[config.mk]
export PLATFORM = asap7
export DESIGN_NAME = register_bank_dump_flat
export DESIGN_NICKNAME = d
export VERILOG_FILES = /design/src/rtl/register_bank_dump_if.sv /design/src/rtl/register_bank_dump.sv /design/src/flat_wrapper.sv
export SDC_FILE = /design/constraint.sdc
export NUM_CORES = 1
export LEC_CHECK = 0
export BUFFER_PORTS_ARGS = -buffer_cell BUFx2_ASAP7_75t_R
export CORE_MARGIN = 1.2
export CORE_UTILIZATION = 40
export CORNER = TC
export DETAILED_ROUTE_END_ITERATION = 6
export SLEW_MARGIN = 20
export SYNTH_ARGS = -nofsm -noshare
export SYNTH_HDL_FRONTEND = slang
export SYNTH_SLANG_ARGS = --single-unit
[constraint.sdc]
# times in ps, capacitances in fF
create_clock -name i_clock -period 455 [get_ports i_clock]
set_input_delay 22.75 -clock i_clock [delete_from_list [all_inputs] [get_ports i_clock]]
set_output_delay 22.75 -clock i_clock [all_outputs]
set_load 1 [all_outputs]
[src/rtl/register_bank_dump_if.sv]
// Connection bundle between the dump engine, the register bank read port and the debug TX stream.
interface register_bank_dump_if #(
    parameter int NB_DATA     = 32,
    parameter int NB_REGISTER = 5,
    parameter int NB_BYTE     = 8
);
    logic                   i_start;
    logic [NB_REGISTER-1:0] o_read_reg_sel;
    logic [NB_DATA-1:0]     i_data_read_reg;
    logic [NB_BYTE-1:0]     o_tx_data;
    logic                   o_tx_valid;
    logic                   i_tx_ready;
    logic                   o_busy;
    logic                   o_done;

    modport master (
        input  i_start,
        input  i_data_read_reg,
        input  i_tx_ready,
        output o_read_reg_sel,
        output o_tx_data,
        output o_tx_valid,
        output o_busy,
        output o_done
    );

    modport slave (
        output i_start,
        output i_data_read_reg,
        output i_tx_ready,
        input  o_read_reg_sel,
        input  o_tx_data,
        input  o_tx_valid,
        input  o_busy,
        input  o_done
    );
endinterface

[src/rtl/register_bank_dump.sv]
// Walks every GPR through one bank read port and streams each word MSB-first as bytes
// on a valid/ready interface toward the debug UART.
module register_bank_dump #(
    parameter int NB_DATA     = 32,
    parameter int N_REGISTERS = 32,
    parameter int NB_REGISTER = 5,
    parameter int NB_BYTE     = 8
) (
    input  logic                    i_clock,
    input  logic                    i_reset,
    register_bank_dump_if.master    bus
);
    typedef enum logic [2:0] {
        IDLE,
        SELECT,
        CAPTURE,
        SEND,
        DONE
    } state_t;

    state_t                 state;
    state_t                 next_state;
    logic [NB_REGISTER-1:0] reg_idx;
    logic [1:0]             byte_cnt;
    logic [NB_DATA-1:0]     shift;
    logic                   last_byte;
    logic                   last_reg;

    assign last_byte = (byte_cnt == 2'd3);
    assign last_reg  = (reg_idx == NB_REGISTER'(N_REGISTERS - 1));

    assign bus.o_read_reg_sel = reg_idx;
    assign bus.o_tx_data      = shift[NB_DATA-1 -: NB_BYTE];

    always_ff @(posedge i_clock) begin
        if (i_reset) begin
            state <= IDLE;
        end else begin
            state <= next_state;
        end
    end

    always_ff @(posedge i_clock) begin
        if (i_reset) begin
            reg_idx  <= '0;
            byte_cnt <= '0;
            shift    <= '0;
        end else begin
            case (state)
                IDLE: begin
                    reg_idx  <= '0;
                    byte_cnt <= '0;
                end
                CAPTURE: begin
                    shift    <= bus.i_data_read_reg;
                    byte_cnt <= '0;
                end
                SEND: begin
                    if (bus.i_tx_ready) begin
                        shift    <= {shift[NB_DATA-NB_BYTE-1:0], {NB_BYTE{1'b0}}};
                        byte_cnt <= byte_cnt + 2'd1;
                        // reg_idx holds at the last register so the select never wraps
                        if (last_byte && !last_reg) begin
                            reg_idx <= reg_idx + NB_REGISTER'(1);
                        end
                    end
                end
                default: ;
            endcase
        end
    end

    // Outputs decode from the state register only, so valid never follows ready combinationally.
    always_comb begin
        next_state     = state;
        bus.o_tx_valid = 1'b0;
        bus.o_busy     = 1'b1;
        bus.o_done     = 1'b0;
        case (state)
            IDLE: begin
                bus.o_busy = 1'b0;
                if (bus.i_start) begin
                    next_state = SELECT;
                end
            end
            SELECT:  next_state = CAPTURE;
            CAPTURE: next_state = SEND;
            SEND: begin
                bus.o_tx_valid = 1'b1;
                if (bus.i_tx_ready && last_byte) begin
                    next_state = last_reg ? DONE : SELECT;
                end
            end
            DONE: begin
                bus.o_done = 1'b1;
                next_state = IDLE;
            end
            default: next_state = IDLE;
        endcase
    end
endmodule

[src/flat_wrapper.sv]
// flat-port wrapper written by rule: the top's interface ports become plain ports
module register_bank_dump_flat 
#(
    parameter int NB_DATA     = 32,
    parameter int N_REGISTERS = 32,
    parameter int NB_REGISTER = 5,
    parameter int NB_BYTE     = 8
)
  (i_clock, i_reset, bus_i_start, bus_i_data_read_reg, bus_i_tx_ready, bus_o_read_reg_sel, bus_o_tx_data, bus_o_tx_valid, bus_o_busy, bus_o_done);
  register_bank_dump_if #(.NB_DATA(NB_DATA), .NB_REGISTER(NB_REGISTER), .NB_BYTE(NB_BYTE)) bus_i ();
  input  logic i_clock;
  input  logic i_reset;
  input wire logic [$bits(bus_i.i_start)-1:0] bus_i_start;
  input wire logic [$bits(bus_i.i_data_read_reg)-1:0] bus_i_data_read_reg;
  input wire logic [$bits(bus_i.i_tx_ready)-1:0] bus_i_tx_ready;
  output wire logic [$bits(bus_i.o_read_reg_sel)-1:0] bus_o_read_reg_sel;
  output wire logic [$bits(bus_i.o_tx_data)-1:0] bus_o_tx_data;
  output wire logic [$bits(bus_i.o_tx_valid)-1:0] bus_o_tx_valid;
  output wire logic [$bits(bus_i.o_busy)-1:0] bus_o_busy;
  output wire logic [$bits(bus_i.o_done)-1:0] bus_o_done;
  assign bus_i.i_start = bus_i_start;
  assign bus_i.i_data_read_reg = bus_i_data_read_reg;
  assign bus_i.i_tx_ready = bus_i_tx_ready;
  assign bus_o_read_reg_sel = bus_i.o_read_reg_sel;
  assign bus_o_tx_data = bus_i.o_tx_data;
  assign bus_o_tx_valid = bus_i.o_tx_valid;
  assign bus_o_busy = bus_i.o_busy;
  assign bus_o_done = bus_i.o_done;
  register_bank_dump #(.NB_DATA(NB_DATA), .N_REGISTERS(N_REGISTERS), .NB_REGISTER(NB_REGISTER), .NB_BYTE(NB_BYTE)) u_core (.i_clock(i_clock), .i_reset(i_reset), .bus(bus_i));
endmodule
After elaboration in Yosys (flattened, before gate mapping):

Index checks and enable logic that the tools add are counted.

* add/sub/neg operators: 2
* multipliers: 0
* div/mod/pow operators: 0
* magnitude comparators: 0
* eq/ne operators: 10
* shift-type cells: 0
* multiplexer cells: 14
* bitwise gates (word level): 0
* reductions and logical operators: 12

Operators by type and width (count)
* case mux 32 bit (2 select lines): 1
* 2-to-1 mux 32 bit: 1
* case mux 3 bit (4 select lines): 1
* 2-to-1 mux 5 bit: 2
* case mux 5 bit (2 select lines): 1
* 2-to-1 mux 3 bit: 3
* equality test 3 x 2 -> 1 bit (second input constant): 2
* AND reduction 2 bit: 3
* nonzero test 2 bit: 3
* adder 5 x 1 -> 5 bit (second input constant): 1
* equality test 5 bit (second input constant): 1
* != test 2 x 1 -> 1 bit (second input constant): 2
* != test 2 bit (second input constant): 2
* case mux 2 bit (2 select lines): 1
* equality test 3 x 1 -> 1 bit (second input constant): 1
* equality test 3 bit (second input constant): 1
* zero test 3 bit: 1
* 2-to-1 mux 1 bit: 3
* AND reduction 3 bit: 1
* adder 2 x 1 -> 2 bit (second input constant): 1
* equality test 2 bit (second input constant): 1
* logical AND 1 bit: 2
* 2-to-1 mux 2 bit: 1
* OR reduction 2 bit: 1
* zero test 1 bit: 1

* bits in registers: 42
* latch bits: 0
* memory bits (writable): 0
* bits in read-only memories: 0
* input port bits: 36
* output and inout port bits: 16
* word-level logic and storage cells: 42
* memories kept: 0

Longest topological paths before layout:

Gate-level depths: netlist of the first run.

* word-level depth: 6
* mapped depth: 8
* mapped depth without buffers: 6

Least setup slack after synthesis of the first run:

No wires, ideal clock.

* path type: register to register
* from: register u_core.reg_idx[0], in the netlist u_core.bus.o_read_reg_sel[0]
* to: register u_core.reg_idx[3], in the netlist u_core.bus.o_read_reg_sel[3]
* setup time: 20.9 ps
* arrival: 223.8 ps
* required time: 434.1 ps
* setup slack: 210.2 ps
* stages on the path, launching flop included: 6
* path buffers: 0
* period minus slack after synthesis: 244.8 ps
* path through: DFFHQNx1 -> OR5x1 -> AND4x1 -> AOI21x1 -> OR5x1 -> OAI21x1

* word-level cells in the longest chain between the ends: 5
* elaborated cells on any way between the ends: 9
* those cells by class: add/sub: 1; eq/ne: 2; mux: 3; reduce/logical: 3

Ends and longest elaborated chain
* start, declared: RTL line register_bank_dump.sv:23 `logic [NB_REGISTER-1:0] reg_idx;`
* start signal, assigned: RTL line register_bank_dump.sv:64 `reg_idx <= reg_idx + NB_REGISTER'(1);`
* branches (longest 5 deep; another with adder 5 x 1 -> 5 bit)

Several ways; the timed one is not identified. The select of a mux whose other input is x is not followed.
A chain may end at the register's enable or synchronous reset.

Worst setup path in the final report of the first run:

* from: register u_core.state[2]
* to: register u_core.shift[13]

* word-level cells in the longest chain between the ends: 3
* elaborated cells on any way between the ends: 6
* those cells by class: eq/ne: 3; mux: 1; reduce/logical: 2

Ends and longest elaborated chain
* start, declared: RTL line register_bank_dump.sv:21 `state_t state;`
* start signal, assigned: RTL line register_bank_dump.sv:39 `state <= next_state;`
* equality test 3 x 2 -> 1 bit: RTL line register_bank_dump.sv:49 `case (state)`
* != test 2 bit (no line) or nonzero test 2 bit (tied branches)
* AND reduction 2 bit (no line)
* end signal, assigned: RTL line register_bank_dump.sv:55 `shift <= bus.i_data_read_reg;`
* end signal, assigned: RTL line register_bank_dump.sv:60 `shift <= {shift[NB_DATA-NB_BYTE-1:0], {NB_BYTE{1'b0}}};`
* end, declared: RTL line register_bank_dump.sv:25 `logic [NB_DATA-1:0] shift;`

Several ways; a longest one is shown, not always the timed one.

==> metrics.txt, run 1 <==
syn_area_per_cell 0.138 um^2; Setup crit start kind register; gate family responsible for the most delay along the worst path simple AND/OR/NAND/NOR gates; DRT antenna net count 0; Static Leak 30.0 nW; routed wire length 582 um; CP endpoint kind register; Post-Syn Area 32.0 um^2; normalized max-slew margin 0.531; quantity of I/O buffers inserted on ports 51; fraction of the yosys area taken by sequential cells 0.383; area leader, netlist DFFHQNx1_ASAP7_75t_R; dominant cells by area after synthesis DFFHQNx1_ASAP7_75t_R, AOI211x1_ASAP7_75t_R, OA211x2_ASAP7_75t_R; wire length of the first global-routing pass 930 um; CP Class reg2reg; f_max 3.04 GHz; io pins 52; layout filler cell count 427; number of cell rows 32; count of cell types in the netlist 26; final hold violation count 0; critical path cell sequence INVx3, OR3x1, BUFx3, NAND2x1, OA211x2, AOI211x1; Initial Utilization 0.418; first drt pass iteration count 4; worst setup slack for register-to-register paths 127 ps; Slowest cell on crit path DFFHQNx1_ASAP7_75t_R; CTS Hold Buffers Added 9; Mapped Nets 268; Die Outline Area 129 um^2; CP arrival 368 ps; gate count after technology mapping 232; top fanout value on the critical path 20; # diodes 0; number of buffers inserted by post-CTS setup repair 0; Final Net Count 310; CTS H-Tree Depth 2; max_cap viols 0; maximum buffer depth of the clock tree 2; fin crit period 328 ps; top cell type's share of synthesized area 0.383; Placed Area 35.0 um^2; delay of the slowest critical-path stage 85 ps; Hold Crit Class in2reg; fraction of final layout cells sized beyond drive strength 1 0.433; GRT Total Usage 0.0564; Chip Width 11.3 um; TritonCTS clock tree done; DRC violations left 0; number of synthesized register bits 42; average wire per cell in the routed design 1.72 um; area overhead of the layout relative to synthesis 15.0%; via density per instance 6.39; required arrival time at the worst endpoint 494 ps; total of endpoints with negative setup slack in the final report 0; clk sinks 42; capture point of the worst path u_core.shift[13]; unrepaired setup endpoints after global routing false; DPL Wire Length 406 um; Worst VDD drop 1.58 mV; core region area 76.5 um^2; number of buffers and inverters on the critical path 2; largest net degree at the start of global routing 41; path depth of the worst reg2reg path 6; stages on the worst setup path 6; number of CTS-inserted buffers 5; insertion delay to the later sink of the worst-skew pair 55 ps; part of the cycle the worst path needs 0.722; transition time at the pin with the least slew margin 150 ps; last weighted congestion value of the routability-driven placer 0.488; origin of the worst setup path u_core.state[2]; Worst R2R Start u_core.state[2]; Ys Warns 1; clock slew seen by the registers of the worst setup and hold paths 40 ps; worst clock skew 4.66 ps; vias post-DR 2165; total power divided by cell area 7150 nW/um^2; status completed; remaining global-route overflow 0; die height 11.3 um; Slew Viols, Final 0; vias in the first global route 2042; final std cell area, no fill 36.8 um^2; endpoint of the most critical register-to-register path u_core.shift[13]; number of DRC markers after the initial detailed-route iteration 83; Clk Tree Root Cell BUFx2_ASAP7_75t_R; number of gates given a new drive strength after cts 0; summed negative setup slack over all endpoints 0 ps
[worst min path at each step]
stage | from | to | slack, ps | cells past startpoint
after CTS | bus_i_data_read_reg[17] | u_core.shift[17] | 4 | 4
after global routing | bus_i_data_read_reg[24] | u_core.shift[24] | 3 | 4
after floorplan | i_reset | u_core.state[2] | 35 | 2
final | bus_i_data_read_reg[30] | u_core.shift[30] | 5 | 4
after global placement | u_core.shift[23] | u_core.shift[23] | 57 | 1
after detailed placement | u_core.shift[11] | u_core.shift[11] | 57 | 1
[registers in the layout (all words and copies together) (netlist names)]
name and count:
u_core.state 3, u_core.bus.o_read_reg_sel 5, u_core.shift 32, u_core.byte_cnt 2
[placed cells by master (no fill, tap or decap), drive strengths merged, types with 10 or more instances in the layout]
cell / instances
AND3: 12
AOI211: 25
BUF: 71
DFFHQN: 42
INV: 22
NAND2: 25
NOR2: 10
OA21: 12
OA211: 28
[kinds of logic (layout without fill, tap and decap cells)]
family                 after synthesis  in the layout  share of synthesized area
AOI/OAI and AO/OA                   76             76                      0.315
and+or+nand+nor                     64             64                      0.180
buffers and inverters               50             93                      0.122
DFF                                 42             42                      0.383
[synth_stat cells (all sizes together)]
cell type / count
OR4: 1
AO221: 1
AND2: 4
AOI211: 25
OAI21: 2
BUF: 28
AND4: 2
DFFHQN: 42
AND3: 12
OR2: 2
OAI22: 1
OA21: 12
OA211: 28
OR5: 4
OR3: 4
AOI21: 3
AO21: 4
NAND2: 25
INV: 22
NOR2: 10
[power by group]
group / internal [mW] / total (mW) / switching [mW]
Combinational: 0.0244 / 0.0506 / 0.0262
Clock: 0.0461 / 0.0834 / 0.0373
Sequential: 0.122 / 0.129 / 0.00653
[metal layers]
layer	routed length [um]	GRT usage
M6	0	0
M7	0	0
M2	241	0.129
M4	57	0.0249
M3	256	0.102
M5	26	0.0208
[worst min-delay path: cells and delay by family]
| family | cells | cell delay (ps) |
|---|---|---|
| AOI/OAI and AO/OA | 2 | 32 |
| buffers and inverters | 1 | 15 |
| and+or+nand+nor | 1 | 10 |
[layout make-up]
cell class / instances / area, um^2 / area share
repair buffers: 63 / 4.69 / 0.128
flip-flops and latches: 42 / 12.2 / 0.333
clock buffers: 8 / 1.12 / 0.0305
inverters: 22 / 1.01 / 0.0273
multi-input cells: 140 / 15.8 / 0.431
well taps: 64 / 1.87 / 0.0507
[metrics by stage]
| stage | std cells | setup slack [ps] | utilization | hold slack, ps | total power, mW |
|---|---|---|---|---|---|
| finish | 339 | 127 | 0.481 | 5.39 | 0.263 |
| global route | 339 | 110 | 0.481 | 3.38 | 0.270 |
| CTS | 339 | 124 | 0.481 | 3.86 | 0.265 |
| floorplan | 232 | 210 | - | 35.2 | 0.178 |
| detailed placement | 322 | 140 | 0.458 | 57.3 | 0.184 |
| global placement | 322 | 144 | 0.458 | 57.1 | 0.184 |
(Power assumes the default switching activity.)
==> inputs of run 2 (changes only) <==
--- a/config.mk
+++ b/config.mk
@@ -5,6 +5,7 @@
 export SDC_FILE = /design/constraint.sdc
 export NUM_CORES = 1
 export LEC_CHECK = 0
+export ABC_AREA = 1
 export BUFFER_PORTS_ARGS = -buffer_cell BUFx2_ASAP7_75t_R
 export CORE_MARGIN = 1.2
 export CORE_UTILIZATION = 40
==> constraint.sdc (replaced) <==
# times in ps, capacitances in fF
create_clock -name i_clock -period 310 [get_ports i_clock]
set_input_delay 15.5 -clock i_clock [delete_from_list [all_inputs] [get_ports i_clock]]
set_output_delay 15.5 -clock i_clock [all_outputs]
set_load 1 [all_outputs]
==> run 2 against run 1 <==
Worst hold slack improved by 0.74 ps. Largest cell class unchanged. Combinational power rose to 2.9 times the previous value. Critical endpoint is now u_core.shift[4]. Critical path type unchanged. Core utilization rose by 3.4 points.
==> metrics.txt, run 2 <==
normalized max-slew margin 0.654 (was 0.531); sequential standard cell area 12.2 um^2 (unchanged); top cell type's share of synthesized area 0.342 (was 0.383); max_cap viols 0 (unchanged); top fanout value on the critical path 13 (was 20); number of buffers inserted by post-CTS setup repair 0 (unchanged); area leader, netlist DFFHQNx1_ASAP7_75t_R (unchanged); worst clock skew 6.00 ps (was 4.66 ps); Commonest cells post-synth INVx1_ASAP7_75t_R, AOI21x1_ASAP7_75t_R, DFFHQNx1_ASAP7_75t_R, OAI21x1_ASAP7_75t_R, NAND2x1_ASAP7_75t_R (was DFFHQNx1_ASAP7_75t_R, OA211x2_ASAP7_75t_R, AOI211x1_ASAP7_75t_R, NAND2x1_ASAP7_75t_R, INVx1_ASAP7_75t_R); cell with the most instances after synthesis INVx1_ASAP7_75t_R (was DFFHQNx1_ASAP7_75t_R); # diodes 0 (unchanged); Static Leak 36.4 nW (was 30.0 nW); dominant cells by area after synthesis DFFHQNx1_ASAP7_75t_R, AOI21x1_ASAP7_75t_R, OAI21x1_ASAP7_75t_R (was DFFHQNx1_ASAP7_75t_R, AOI211x1_ASAP7_75t_R, OA211x2_ASAP7_75t_R); total of endpoints with negative setup slack in the final report 0 (unchanged); critical path cell sequence NAND2x2, INVx4, AOI21x1, NOR2x2, INVx2, AOI21x1, NOR2x1 (was INVx3, OR3x1, BUFx3, NAND2x1, OA211x2, AOI211x1); number of CTS-inserted buffers 5 (unchanged); number of synthesized register bits 42 (unchanged); unrepaired setup endpoints after global routing false (unchanged); average wire per cell in the routed design 1.30 um (was 1.72 um); CTS H-Tree Depth 2 (unchanged); number of cell rows 34 (was 32); f_max 3.41 GHz (was 3.04 GHz); commonest non-fill, non-tap cell in the layout BUFx2_ASAP7_75t_R (unchanged); last weighted congestion value of the routability-driven placer 0.505 (was 0.488); insertion delay to the later sink of the worst-skew pair 55 ps (about the same); layout filler cell count 487 (was 427); Clk Tree Root Cell BUFx2_ASAP7_75t_R (unchanged); Setup crit start kind register (unchanged); flip-flop count of the largest register after layout 32 (unchanged); routed wire length 580 um (was 582 um); CP Class reg2reg (unchanged); Slew Viols, Final 0 (unchanged); via density per instance 5.52 (was 6.39); largest net degree at the start of global routing 64 (was 41); Most used DFF post-synth DFFHQNx1_ASAP7_75t_R (unchanged); most frequent CP cell AOI21x1_ASAP7_75t_R; status completed (unchanged); register ranked first by flip-flop count u_core.shift (unchanged); Mapped Nets 327 (was 268); count of cell types in the netlist 21 (was 26); total power divided by cell area 10100 nW/um^2 (was 7150 nW/um^2); Worst VDD drop 2.95 mV (was 1.58 mV); final hold violation count 0 (unchanged); number of DRC markers after the initial detailed-route iteration 25 (was 83); vias in the first global route 2485 (was 2042); Chip Width 11.9 um (was 11.3 um); remaining global-route overflow 0 (unchanged); DPL Wire Length 427 um (was 406 um); Initial Utilization 0.415 (was 0.418); GRT Total Usage 0.0549 (was 0.0564); quantity of I/O buffers inserted on ports 51 (unchanged); gate count after technology mapping 291 (was 232); DRT antenna net count 0 (unchanged); CP arrival 334 ps (was 368 ps); clk sinks 42 (unchanged); transition time at the pin with the least slew margin 111 ps (was 150 ps); vias post-DR 2457 (was 2165); io pins 52 (unchanged); first drt pass iteration count 3 (was 4); DRC violations left 0 (unchanged); summed negative setup slack over all endpoints 0 ps (unchanged); Ys Warns 1 (unchanged); maximum buffer depth of the clock tree 2 (unchanged); Post-Syn Area 35.8 um^2 (was 32.0 um^2); part of the cycle the worst path needs 0.946 (was 0.722); fin crit period 293 ps (was 328 ps); delay of the slowest critical-path stage 79 ps (was 85 ps); Hold Crit Class in2reg (unchanged); die height 11.9 um (was 11.3 um); TritonCTS clock tree done (unchanged); Final Net Count 413 (was 310); async set-reset flop share out of synthesis 0 (unchanged); fraction of the yosys area taken by sequential cells 0.342 (was 0.383); multi-input gate area in the final layout 19.1 um^2 (was 15.8 um^2); core region area 86.3 um^2 (was 76.5 um^2); fraction of final layout cells sized beyond drive strength 1 0.395 (was 0.433); area overhead of the layout relative to synthesis 23.9% (was 15.0%); highest-count cells in the layout ignoring fill and taps BUFx2_ASAP7_75t_R, INVx1_ASAP7_75t_R, AOI21x1_ASAP7_75t_R (was BUFx2_ASAP7_75t_R, DFFHQNx1_ASAP7_75t_R, OA211x2_ASAP7_75t_R); syn_area_per_cell 0.123 um^2 (was 0.138 um^2); CP endpoint kind register (unchanged); clock slew seen by the registers of the worst setup and hold paths 39 ps (was 40 ps); total power after layout 0.446 mW (was 0.263 mW); Slowest cell on crit path DFFHQNx1_ASAP7_75t_R (unchanged); required arrival time at the worst endpoint 351 ps (was 494 ps); Die Outline Area 141 um^2 (was 129 um^2); wire length of the first global-routing pass 1.02 mm (was 930 um)
## run 2: per-layer routing
layer  wire (um)  vias to the layer above  GRT usage
M1             -                     1098          -
M2           245                     1252      0.127
M3           254                       74      0.101
M4            51                       33     0.0237
M5            29                        0     0.0179
M6             0                        0          0
M7             0                        -          0
## run 2: worst paths after layout
check	start	to	slack, ps	depth (start not counted)
max reg2reg	u_core.state[2]	u_core.shift[4]	17	7
max	u_core.state[2]	u_core.shift[4]	17	7
min reg2reg	u_core.bus.o_read_reg_sel[4]	u_core.bus.o_read_reg_sel[4]	62	1
min	i_reset	u_core.state[2]	6	4
## run 2: worst max-delay path, delay by kind of cell, from the launching register on
family,cells,cell delay (ps)
DFF,1,79
AOI/OAI and AO/OA,2,48
buffers and inverters,2,59
and+or+nand+nor,3,88
## run 2: final cells by class
class,instances,share of cell area
tap,68,0.0447
sequential,42,0.276
inverter,47,0.0483
timing repair buffer,104,0.181
clock buffer,7,0.0197
multi-input combinational,177,0.430
## run 2: cell families (layout without fill, tap and decap cells)
family                 after synthesis  after routing  share of synthesized area
AOI/OAI and AO/OA                  115            115                      0.360
and+or+nand+nor                     62             62                      0.171
buffers and inverters               72            158                      0.127
DFF                                 42             42                      0.342
## run 2: per-stage QoR
step	hold slack (ps)	worst slack (ps)	instances	cell area (um^2)	util
5_1_grt	2.28	1.01	445	44.4	0.514
4_1_cts	4.53	4.93	445	44.3	0.514
3_5_place_dp	41.3	-9.81	392	40.1	0.465
6_report	6.13	16.6	445	44.4	0.514
3_3_place_gp	40.7	-7.02	392	40.1	0.465
2_1_floorplan	22.6	36.7	291	35.8	-
## run 2: timing repair
action / in CTS / in global routing
endpoints found under the setup margin: 5 / 5
hold endpoints to repair: 39 / 0
hold buffers: 46 / 0
resized for setup: 1 / 1
## run 2: where the power goes
group	switching, mW	internal [mW]	total (mW)
sequential	0.00897	0.191	0.200
combinational	0.0841	0.0608	0.145
clock	0.0503	0.0516	0.102
==> inputs of run 3 (changes only) <==
--- a/config.mk
+++ b/config.mk
@@ -7,7 +7,7 @@
 export LEC_CHECK = 0
 export ABC_AREA = 1
 export BUFFER_PORTS_ARGS = -buffer_cell BUFx2_ASAP7_75t_R
-export CORE_MARGIN = 1.2
+export CORE_MARGIN = 1
 export CORE_UTILIZATION = 40
 export CORNER = TC
 export DETAILED_ROUTE_END_ITERATION = 6
==> run 3 against run 2 <==
Die area fell by 6.6%. Clock skew decreased by 0.70 ps. Register-to-register slack gained 5 ps. Final cell count grew 0.22%. Non-clock buffer count unchanged. Cell area decreased by 0.95%. Clock power fell by 12%. Worst hold slack better by 0.10 ps. Via count grew 1.1%. Critical path depth unchanged. Worst setup slack better by 5.1 ps. Maximum frequency rose by 1.8%. Largest cell class unchanged. Highest routed layer unchanged.
==> metrics.txt, run 3 (synthesis gave the netlist of run 2 again) <==
top fanout value on the critical path 20 (was 13); vias in the first global route 2467 (was 2485); total power divided by cell area 9830 nW/um^2 (was 10100 nW/um^2); status completed (unchanged); DRT antenna net count 0 (unchanged); CTS H-Tree Depth 2 (unchanged); Clk Tree Root Cell BUFx2_ASAP7_75t_R (unchanged); core region area 86.3 um^2 (unchanged); GRT Total Usage 0.0578 (was 0.0549); path depth of the worst reg2reg path 7 (unchanged); remaining global-route overflow 0 (unchanged); CP Class reg2reg (unchanged); routed wire length 584 um (was 580 um); die height 11.5 um (was 11.9 um); via density per instance 5.57 (was 5.52); DRC violations left 0 (unchanged); number of gates given a new drive strength after cts 0 (was 1); transition time at the pin with the least slew margin 146 ps (was 111 ps); most frequent CP cell NOR2x1_ASAP7_75t_R (was AOI21x1_ASAP7_75t_R); required arrival time at the worst endpoint 350 ps (was 351 ps); vias post-DR 2484 (was 2457); unrepaired setup endpoints after global routing false (unchanged); io pins 52 (unchanged); summed negative setup slack over all endpoints 0 ps (unchanged); largest net degree at the start of global routing 44 (was 64); Static Leak 35.5 nW (was 36.4 nW); sequential standard cell area 12.2 um^2 (unchanged); Slew Viols, Final 0 (unchanged); Hold Path Depth 4 (unchanged); final hold violation count 0 (unchanged); delay of the slowest critical-path stage 74 ps (was 79 ps); Final Net Count 413 (unchanged); layout filler cell count 508 (was 487); final cell utilization of the core 0.509 (was 0.514); number of DRC markers after the initial detailed-route iteration 41 (was 25); TritonCTS clock tree done (unchanged); CP arrival 328 ps (was 334 ps); total routed wire length on the M2 layer 262 um (was 245 um); fraction of final layout cells sized beyond drive strength 1 0.392 (was 0.395); number of cell rows 34 (unchanged); fin crit period 288 ps (was 293 ps); wire length of the first global-routing pass 1.03 mm (was 1.02 mm); register ranked first by flip-flop count u_core.shift (unchanged); flip-flop count of the largest register after layout 32 (unchanged); Slowest cell on crit path DFFHQNx1_ASAP7_75t_R (unchanged); Chip Width 11.5 um (was 11.9 um); multi-input gate area in the final layout 19.0 um^2 (was 19.1 um^2); max_cap viols 0 (unchanged); insertion delay to the later sink of the worst-skew pair 54 ps (was 55 ps); commonest non-fill, non-tap cell in the layout BUFx2_ASAP7_75t_R (unchanged); area overhead of the layout relative to synthesis 22.7% (was 23.9%); part of the cycle the worst path needs 0.930 (was 0.946); highest-count cells in the layout ignoring fill and taps BUFx2_ASAP7_75t_R, INVx1_ASAP7_75t_R, AOI21x1_ASAP7_75t_R (unchanged); M4 Routed Length 34 um (was 51 um); # diodes 0 (unchanged); M3 Wirelength 253 um (was 254 um); average wire per cell in the routed design 1.31 um (was 1.30 um); clk sinks 42 (unchanged); Worst VDD drop 2.81 mV (was 2.95 mV); Hold Crit Class in2reg (unchanged); number of CTS-inserted buffers 5 (unchanged); Initial Utilization 0.415 (unchanged); Setup crit start kind register (unchanged); CP endpoint kind register (unchanged); Die Outline Area 131 um^2 (was 141 um^2); first drt pass iteration count 3 (unchanged); worst clock skew 5.31 ps (was 6.00 ps); critical path cell sequence NOR2x1, NAND2x2, BUFx3, NOR2x1, INVx1, NAND3x1, AOI21x1 (was NAND2x2, INVx4, AOI21x1, NOR2x2, INVx2, AOI21x1, NOR2x1); hold slack 6.23 ps (was 6.13 ps); clock slew seen by the registers of the worst setup and hold paths 38 ps (was 39 ps); last weighted congestion value of the routability-driven placer 0.509 (was 0.505); f_max 3.47 GHz (was 3.41 GHz); maximum buffer depth of the clock tree 2 (unchanged); quantity of I/O buffers inserted on ports 51 (unchanged); total of endpoints with negative setup slack in the final report 0 (unchanged); normalized max-slew margin 0.545 (was 0.654); DPL Wire Length 427 um (about the same)
-- run 3: what timing repair did --
| action | 4_1_cts | 5_1_grt |
|---|---|---|
| setup buffers | 0 | 0 |
| hold buffers | 46 | 0 |
| hold endpoints to repair | 39 | 0 |
-- run 3: routing by layer --
metal	vias up	track usage	share of wire
M1	1099	-	-
M2	1277	0.138	0.45
M3	78	0.0998	0.43
M4	30	0.0198	0.058
M5	0	0.0277	0.060
M6	0	0	0
M7	-	0	0
-- run 3: report_power, final --
part | switching (mW) | internal, mW
combinational | 0.0828 | 0.0586
clock | 0.0511 | 0.0389
sequential | 0.0100 | 0.191
-- run 3: worst max-delay path: cells and delay by family, from the launching register on --
kind                   cells  cell delay, ps
AO/OA/AOI/OAI              1              15
buffers and inverters      2              87
flip-flops                 1              74
AND/OR/NAND/NOR            4              94
-- run 3: path summary, 6_finish.rpt --
path / startpoint / to / slack (ps)
max: u_core.state[0] / u_core.bus.o_read_reg_sel[4] / 22
min: i_reset / u_core.state[2] / 6
max reg2reg: u_core.state[0] / u_core.bus.o_read_reg_sel[4] / 22
min reg2reg: u_core.bus.o_read_reg_sel[4] / u_core.bus.o_read_reg_sel[4] / 64
-- run 3: area by class of cell --
| class | instances | share of cell area |
|---|---|---|
| Tap cell | 68 | 0.0451 |
| Timing Repair Buffer | 104 | 0.178 |
| Multi-Input combinational cell | 177 | 0.433 |
| Sequential cell | 42 | 0.279 |
| Clock buffer | 8 | 0.0173 |
| Inverter | 47 | 0.0484 |
-- run 3: per-stage QoR --
stage	total power, mW	setup slack (ps)	area [um^2]	instances
floorplan	0.329	36.7	35.8	291
global placement	0.340	30.8	39.8	392
detailed placement	0.341	26.9	39.8	392
CTS	0.436	21.6	43.9	446
global route	0.448	8.87	43.9	446
finish	0.432	21.7	43.9	446
